[src/rtl/logic_op_sched.sv]
// logic_op_sched: round-robin arbiter sharing one logical-op evaluator between two requesters
module logic_op_sched #(
  parameter int W = 4
) (
  input  logic         clk,
  input  logic         rst_n,
  input  logic         req0_valid,
  output logic         req0_ready,
  input  logic [W-1:0] req0_a,
  input  logic [W-1:0] req0_b,
  input  logic [1:0]   req0_op,
  input  logic         req1_valid,
  output logic         req1_ready,
  input  logic [W-1:0] req1_a,
  input  logic [W-1:0] req1_b,
  input  logic [1:0]   req1_op,
  output logic         rsp_valid,
  input  logic         rsp_ready,
  output logic         rsp_id,
  output logic         rsp_result,
  output logic         busy
);
  typedef enum logic [1:0] {IDLE, EVAL, RESP} state_t;
  state_t state, state_n;
  logic ptr, g1, hs, id_q, an, bn, res;
  logic [W-1:0] a_q, b_q;
  logic [1:0] op_q;
  assign g1 = req1_valid && (!req0_valid || ptr);
  assign req0_ready = rst_n && state == IDLE && req0_valid && !g1;
  assign req1_ready = rst_n && state == IDLE && g1;
  assign hs = req0_ready || req1_ready;
  assign busy = state != IDLE;
  assign rsp_valid = state == RESP;
  assign an = |a_q;
  assign bn = |b_q;
  assign res = op_q[1] ? (op_q[0] ? !bn : !an) : (op_q[0] ? an || bn : an && bn);
  always_ff @(posedge clk)
    if (!rst_n) state <= IDLE;
    else state <= state_n;
  always_comb
    state_n = state == IDLE ? (hs ? EVAL : IDLE) :
              state == EVAL ? RESP :
              (rsp_ready ? IDLE : RESP);
  always_ff @(posedge clk)
    if (hs) begin
      a_q  <= g1 ? req1_a : req0_a;
      b_q  <= g1 ? req1_b : req0_b;
      op_q <= g1 ? req1_op : req0_op;
      id_q <= g1;
    end
  always_ff @(posedge clk)
    if (!rst_n) begin
      ptr        <= 1'b0;
      rsp_id     <= 1'b0;
      rsp_result <= 1'b0;
    end else begin
      if (hs) ptr <= !g1;
      if (state == EVAL) begin
        rsp_id     <= id_q;
        rsp_result <= res;
      end
    end
endmodule
[config.mk]
export PLATFORM = ihp-sg13g2
export DESIGN_NAME = logic_op_sched
export DESIGN_NICKNAME = d
export VERILOG_FILES = /design/src/rtl/logic_op_sched.sv
export SDC_FILE = /design/constraint.sdc
export NUM_CORES = 1
export LEC_CHECK = 0
export BUFFER_PORTS_ARGS = -buffer_cell sg13g2_buf_4
export CAP_MARGIN = 0
export CORE_MARGIN = 25
export CORE_UTILIZATION = 30
export CTS_BUF_LIST = sg13g2_buf_8
export CTS_CLUSTER_SIZE = 5
export DETAILED_ROUTE_END_ITERATION = 10
export HOLD_SLACK_MARGIN = 0.05
export REMOVE_ABC_BUFFERS = 1
export SLEW_MARGIN = 20
export SYNTH_ARGS = -nofsm -noshare
export SYNTH_HDL_FRONTEND = slang
export SYNTH_SLANG_ARGS = --single-unit
[constraint.sdc]
create_clock -name clk -period 1.2 [get_ports clk]
set_clock_uncertainty 0.1 [all_clocks]
set_input_delay 0.06 -clock clk [delete_from_list [all_inputs] [get_ports clk]]
set_output_delay 0.06 -clock clk [all_outputs]
set_load 0.005 [all_outputs]
==> results.toml, run 1 <==
[timing]
post-route-period-util_pct = 91.5
slew_headroom_pct = 92.7
rsz0062_at_grt = "false"
fmax_ghz = 0.911
max_slew.worst_pin.slew_ps = 183
slew_violations = 0
fin_crit_ps = 1100
drv_fanout = 0
fin_setup_tns_ps = 0
finalHoldWorstSlack_ps = 63.1
hold_viol = 0
setup_viol = 0

[logic_synthesis]
synthDistinctLibCells = 23
syn_area_um2 = 1450
synth_area_leaders = "dfrbpq_1, mux2_1, a22oi_1"
synth_xor_area_share_pct = 0
yosys.area.top_type = "dfrbpq_1"
yosysTopAreaCellShare_pct = 53.9
ys_seq_area_share_pct = 53.9
synth_comb_area_leader = "multiplexers"
synth.area.mux_share_pct = 13.7
yosys_warnings = 1
synthFlopType = "dfrbpq_1"
yosys.area_share.simple_pct = 13.6
syn_area_per_cell_um2 = 19.4
ys_ff_latch = 16
syn_inst = 75
synth-compound-area-share_pct = 12.2

[die]
std_cell_rows = 18
ioPinCount = 31
die_h_um = 120
core_area_um2 = 4700
tap-cell-count = 0
die_w_um = 120
start_util_pct = 30.9
die-area_um2 = 14300

[flow_run]
maxCapViolCount = 0

[global_routing]
grt_max_degree = 8
grt.total_usage_pct = 3.16
grt_pass1_vias = 736
antenna_found_initial = 0
gr-total-overflow = 0
grt_first_pass_wirelength_um = 4680

[drt]
ant_nets = 0
metal4_length_um = 11
routed_wl_um = 3120
wl_per_cell_um = 23.3
firstDrtPassIters = 4
drcViolationCount = 0
wl_metal2_um = 1690
viasPerCell = 4.76
drt-initial-drc-count = 25
vias = 638
wl_metal3_um = 1410

[cells_and_area]
multi_input_area_um2 = 575
fin_nets = 161
diodes = 0
nFillCells = 278
area_growth_pct = 55.6
drive_above_1_share_pct = 29.9
regArea_um2 = 784

[clock_tree]
hold_buffers = 11
numCtsBuffers = 5
postCtsResizedCells = 0
cts.path.max_buffers = 2
clk_pin_slew_ps = 20
clock_latency_ps = 140
clock_sinks = 16
cts_root_buf = "buf_8"
htreeDepth = 2
postCtsSetupRepairBufs = 0
cts_tree = "done"

[critical_path]
cp_num_cells = 6
crit_required_ps = 1110
start_kind = "primary input"
ff2ff_path_depth = 5
crit_path_max_incr_delay_ps = 350
critical_path.endpoint_type = "flip-flop"
path_cells = "dlygate4sd3_1, buf_4, nand3_1, inv_2, buf_1, o21ai_1"
cp_data_arrival_time_ps = 1010
cp_top_family = "buffers and inverters"
crit_type = "in -> reg"
slowest_stage = "dlygate4sd3_1"
critPathBufInv = 4
crit_fanout = 7

[placement]
portBuffers = 30
dp_hpwl_um = 2560
place.gp.congestion = 0.540

[pwr]
irDropWorstVdd_mv = 3.61
report.power.total_mw = 1.60
power.leakage_nw = 170
power.density_nw_per_um2 = 709

[min_path]
worstHoldPathCells = 3
min_path_type = "in -> reg"

[run_status]
outcome = "complete, no violations"
==> through the flow <==
stage	instances	area [um2]	utilization (%)	setup WS, ps
final	134	2260	48.1	102
after global routing	134	2260	48.1	47.3
after CTS	134	2260	48.1	98.1
after detailed placement	118	1960	41.7	139
after global placement	118	1960	41.7	187
after floorplan	87	1520	-	286
==> cell usage in the layout, fill, tap and decap left out, types with 4 or more instances in the layout <==
master / instances
a22oi_1: 6
dlygate4sd3_1: 11
buf_4: 30
tiehi: 16
inv_1: 7
o21ai_1: 7
a21oi_1: 4
buf_8: 5
dfrbpq_1: 16
mux2_1: 11
==> metal layers <==
layer / part of all wire, % / up-vias / GRT usage [%]
Metal1: - / 381 / -
Metal2: 54 / 251 / 7.50
Metal3: 45 / 6 / 5.37
Metal4: 0.35 / 0 / 0
Metal5: 0 / - / 0
==> layout make-up <==
class                           count  area share [%]
Timing Repair Buffer               42            27.5
Sequential cell                    16            34.7
Clock buffer                        5            5.22
Multi-Input combinational cell     47            25.4
Inverter                            8            2.01
Tie cell                           16            5.14
==> cell usage after synthesis (2+ instances only) <==
master    number
buf_2          2
a22oi_1        6
nand2b_1       2
o21ai_1        7
inv_1          7
nor4_2         2
nor2b_1        2
mux2_1        11
dfrbpq_1      16
a21oi_1        4
nand3_1        2
nand2_1        2
and4_1         2
==> power by group <==
group          switching [mW]  total, mW  internal [mW]
Combinational          0.0932      0.251          0.157
Clock                   0.138      0.444          0.306
Sequential             0.0435      0.908          0.865
Total                   0.275       1.60           1.33
==> final timing paths <==
check / start / endpoint / slack (ps)
min: req1_b[2] / b_q[2] / 60
max reg2reg: state[0] / b_q[2] / 130
max: rst_n / b_q[2] / 100
min reg2reg: id_q / rsp_id / 190
==> flip-flops by register name (all words and copies together) (netlist names) <==
signal,flops
state,2
a_q,4
op_q,2
id_q,1
rsp_id,1
ptr,1
b_q,4
rsp_result,1
==> worst register-to-register path, stage delays in order (launching register included) <==
cell	delay [ps]
dfrbpq_1	190
nor2_2	120
nand3_1	160
inv_2	130
buf_1	160
o21ai_1	90
==> cell families (layout without fill, tap and decap cells) <==
kind of cell           after synthesis  after routing
AO/OA/AOI/OAI                       18             18
buffers and inverters               11             55
flip-flops                          16             16
multiplexers                        11             11
other                                1             16
AND/OR/NAND/NOR                     18             18
Note: power is estimated with default switching activity, not from simulation.
==> run 2, diff against run 1 <==
--- a/config.mk
+++ b/config.mk
@@ -7,11 +7,11 @@
 export LEC_CHECK = 0
 export BUFFER_PORTS_ARGS = -buffer_cell sg13g2_buf_4
 export CAP_MARGIN = 0
-export CORE_MARGIN = 25
-export CORE_UTILIZATION = 30
+export CORE_AREA = 25 25 88 91
 export CTS_BUF_LIST = sg13g2_buf_8
 export CTS_CLUSTER_SIZE = 5
 export DETAILED_ROUTE_END_ITERATION = 10
+export DIE_AREA = 0 0 113 116
 export HOLD_SLACK_MARGIN = 0.05
 export REMOVE_ABC_BUFFERS = 1
 export SLEW_MARGIN = 20
==> run 2 against run 1 <==
- maximum frequency increased by 1.5%
- combinational power decreased by 2%
- critical path depth decreased by 2
- first-iteration DRC count increased by 44%
- final cell count decreased by 1.5%
- sequential share of layout area increased by 0.51 points
- worst hold slack got worse by 7.9 ps
==> results.toml, run 2 (synthesis results as in run 1) <==
[run_status]
outcome = "complete, no violations"

[placement]
place.gp.congestion = 0.512
portBuffers = 30
dp_hpwl_um = 2570
place_inst = 118

[drt]
ant_nets = 0
viasPerCell = 5.05
vias = 667
drt-initial-drc-count = 36
routed_wl_um = 3190
wl_per_cell_um = 24.1
drcViolationCount = 0
firstDrtPassIters = 4

[timing]
finalHoldWorstSlack_ps = 55.2
post-route-period-util_pct = 90.1
slew_headroom_pct = 93.3
setup_viol = 0
fin_crit_ps = 1080
max_slew.worst_pin.slew_ps = 168
hold_viol = 0
fmax_ghz = 0.925
slew_violations = 0
rsz0062_at_grt = "false"
fin_setup_tns_ps = 0
drv_fanout = 0

[cells_and_area]
fin_cells = 132
layout_commonest_cell = "buf_4"
area_growth_pct = 53.3
reg_top3 = "a_q x4, b_q x4"
fin_nets = 159
diodes = 0
final_cell_mix = "buf_4, dfrbpq_1, tiehi, mux2_1, dlygate4sd3_1"
drive_above_1_share_pct = 30.3

[clock_tree]
cts_root_buf = "buf_8"
clk_pin_slew_ps = 20
numCtsBuffers = 5
cts_tree = "done"
cts.path.max_buffers = 2
clock_latency_ps = 140
clock_sinks = 16
htreeDepth = 2

[global_routing]
gr-total-overflow = 0
grt_max_degree = 9
grt.total_usage_pct = 3.65
grt_first_pass_wirelength_um = 4890
antenna_found_initial = 0
grt_pass1_vias = 701

[critical_path]
start_kind = "primary input"
crit_fanout = 7
critical_path.endpoint_type = "primary output"
cp_data_arrival_time_ps = 920
crit_type = "in -> out"
crit_required_ps = 1040

[pwr]
combinationalPowerShare_pct = 15.4
switching_share_pct = 17.1
pwr-share-clk_pct = 27.7
irDropWorstVdd_mv = 15.8
report.power.total_mw = 1.60
switching_power_uw = 272
power.leakage_nw = 131
power_frac_seq_pct = 56.9
p_int_mw = 1.32
power.density_nw_per_um2 = 717

[die]
tap-cell-count = 0
ioPinCount = 31
die-area_um2 = 13100
std_cell_rows = 17
die_h_um = 116
core_area_um2 = 4010
start_util_pct = 36.2
die_w_um = 113

[min_path]
min_path_type = "in -> reg"

[flow_run]
maxCapViolCount = 0
-- run 2: cell count changes in the layout (fill, tap and decap cells not counted), sizes merged --
cell,change
dlygate4sd3,-2
-- run 2: path summary, 6_finish.rpt --
kind                            slack [ps]        from          to  cells past startpoint
worst max-delay path                   120       rst_n  req0_ready                      4
worst min register to register         200        id_q      rsp_id                      2
worst max register to register         160    state[1]      b_q[1]                      5
worst min-delay path                    60  req1_op[0]     op_q[0]                      3
-- run 2: power by group through the flow --
stage	registers, mW	clock network (mW)	logic, mW
floorplan	0.902	0	0.136
global placement	0.915	0	0.222
detailed placement	0.916	0	0.226
CTS	0.911	0.450	0.246
global route	0.920	0.480	0.271
finish	0.909	0.442	0.246
-- run 2: repair_timing --
action                    4_1_cts  5_1_grt
hold buffers                    9        0
gates resized for setup         0        0
setup buffers                   0        0
hold endpoints to repair        9        0
-- run 2: area by class of cell --
| type | count | area, um2 |
|---|---|---|
| fillers | 213 | 1780 |
| flip-flops and latches | 16 | 784 |
| repair buffers | 40 | 590 |
| multi-input cells | 47 | 575 |
| clock buffers | 5 | 118 |
| tie cells | 16 | 116 |
| inverters | 8 | 45.4 |
-- run 2: per-layer routing --
| layer | wire length (um) | part of all wire [%] | GRT usage (%) |
|---|---|---|---|
| Metal2 | 1780 | 56 | 9.25 |
| Metal3 | 1370 | 43 | 5.68 |
| Metal4 | 40 | 1.3 | 0 |
| Metal5 | 0 | 0 | 0 |
-- run 2: stage by stage --
step / area, um2 / worst slack (ps) / util [%]
floorplan: 1520 / 286 / -
detailed placement: 1960 / 172 / 49.0
finish: 2230 / 119 / 55.6
global route: 2230 / 77.8 / 55.6
global placement: 1960 / 228 / 49.0
CTS: 2230 / 115 / 55.6
-- run 2: worst max-delay path, stage by stage --
cell and delay (ps):
dlygate4sd3_1 350, buf_4 100, and4_1 260, buf_4 150
==> run 3, diff against run 2 <==
--- a/config.mk
+++ b/config.mk
@@ -7,11 +7,12 @@
 export LEC_CHECK = 0
 export BUFFER_PORTS_ARGS = -buffer_cell sg13g2_buf_4
 export CAP_MARGIN = 0
-export CORE_AREA = 25 25 88 91
+export CORE_AREA = 30 30 93 96
 export CTS_BUF_LIST = sg13g2_buf_8
 export CTS_CLUSTER_SIZE = 5
 export DETAILED_ROUTE_END_ITERATION = 10
-export DIE_AREA = 0 0 113 116
+export DIE_AREA = 0 0 123 126
+export GPL_TIMING_DRIVEN = 0
 export HOLD_SLACK_MARGIN = 0.05
 export REMOVE_ABC_BUFFERS = 1
 export SLEW_MARGIN = 20
==> run 3 against run 2 <==
- final area up 1.5%
- first-iteration DRC count fell by 25%
- setup slack worse by 53 ps
- combinational power is 4% higher
- wire length rose by 13%
- register-to-register slack got worse by 80 ps
- clock power up 0.9%
- final cell count is 1.5% higher
- largest cell class unchanged
- largest power group unchanged
- clock-buffer cell count did not move
- highest routed layer unchanged
- maximum frequency fell by 4.7%
- power is 1.0% higher
- die area is 18% higher
==> results.toml, run 3 (synthesis results as in run 1) <==
[cells_and_area]
fin_cells = 134
area_growth_pct = 55.7
layout_commonest_cell = "buf_4"
nFillCells = 224
fin_nets = 161
final_cell_area_um2 = 2260
diodes = 0
post-route-util_pct = 56.4
drive_above_1_share_pct = 30.6
reg_top3 = "a_q x4, b_q x4"
final_cell_mix = "buf_4, dfrbpq_1, tiehi, mux2_1, dlygate4sd3_1"

[die]
tap-cell-count = 0
start_util_pct = 36.2
die_w_um = 123
ioPinCount = 31
die_h_um = 126
die-area_um2 = 15500
core_area_um2 = 4010
std_cell_rows = 17

[critical_path]
crit_type = "in -> reg"
critical_path.endpoint_type = "flip-flop"
start_kind = "primary input"
cp_data_arrival_time_ps = 1050
crit_fanout = 8
crit_required_ps = 1120

[clock_tree]
clock_latency_ps = 140
clk_pin_slew_ps = 20
postCtsSetupRepairBufs = 0
clock_sinks = 16
cts_tree = "done"
cts.path.max_buffers = 2
cts_root_buf = "buf_8"
htreeDepth = 2
numCtsBuffers = 5

[timing]
post-route-period-util_pct = 94.5
max_slew.worst_pin.slew_ps = 176
fin_crit_ps = 1130
hold_viol = 0
fmax_ghz = 0.882
rsz0062_at_grt = "false"
setup_viol = 0
drv_fanout = 0
slew_headroom_pct = 93.0
fin_setup_tns_ps = 0
slew_violations = 0

[pwr]
irDropWorstVdd_mv = 2.58
report.power.total_mw = 1.61
power.leakage_nw = 126
power.density_nw_per_um2 = 713

[run_status]
outcome = "complete, no violations"

[global_routing]
grt_pass1_vias = 722
grt_max_degree = 9
grt_first_pass_wirelength_um = 5340
antenna_found_initial = 0
grt.total_usage_pct = 3.34
gr-total-overflow = 0

[placement]
place.gp.congestion = 0.512
dp_hpwl_um = 2770
place_area_um2 = 1960
portBuffers = 30
place_inst = 118

[drt]
wl_per_cell_um = 26.9
drcViolationCount = 0
firstDrtPassIters = 4
ant_nets = 0
viasPerCell = 5.18
drt-initial-drc-count = 27
vias = 694
routed_wl_um = 3600

[flow_run]
maxCapViolCount = 0

[min_path]
min_path_type = "in -> reg"
==> run 3: changes by cell type in the layout (fill, tap and decap cells not counted), sizes merged <==
cell         before  now
dlygate4sd3       9   11
==> run 3: worst paths after layout <==
| kind | startpoint | to | slack [ps] | depth (start not counted) |
|---|---|---|---|---|
| worst max-delay path | rst_n | b_q[3] | 70 | 6 |
| worst min-delay path | req1_op[0] | op_q[0] | 60 | 3 |
| worst max register to register | state[1] | b_q[3] | 80 | 5 |
| worst min register to register | id_q | rsp_id | 210 | 2 |
==> run 3: worst max-delay path, stage by stage <==
cell,delay (ps)
dlygate4sd3_1,350
buf_4,100
nand3_1,120
inv_2,90
buf_2,160
mux2_1,180
==> run 3: power by group <==
group	switching [mW]	internal [mW]
sequential	0.0457	0.865
clock	0.141	0.306
combinational	0.0984	0.158
total	0.285	1.33
==> run 3: final cells by class <==
cell class,count,area (um2),share of cell area (%)
inverter,8,45.4,2.00
clock buffer,5,118,5.21
sequential,16,784,34.6
multi-input combinational,47,575,25.4
tie,16,116,5.13
timing repair buffer,42,624,27.6
==> run 3: layer usage <==
layer   wire [um]  vias to the layer above  global-route usage, %
Metal1          -                      383                      -
Metal2       2020                      295                   8.84
Metal3       1490                       16                   5.00
Metal4         89                        0                      0
Metal5          0                        -                      0
==> run 3: what timing repair did <==
action / 4_1_cts / 5_1_grt
setup endpoints to repair: 5 / 0
hold buffers: 11 / 0
endpoints found under the hold margin: 9 / 0
gates resized for setup: 1 / 0
==> run 3: through the flow <==
| stage | setup WS [ps] | hold WS (ps) |
|---|---|---|
| after floorplan | 286 | 47.1 |
| after global placement | 197 | 136 |
| after detailed placement | 1.15 | 156 |
| after CTS | 69.4 | 57.5 |
| after global routing | 16.4 | 62.4 |
| final | 65.7 | 55.9 |
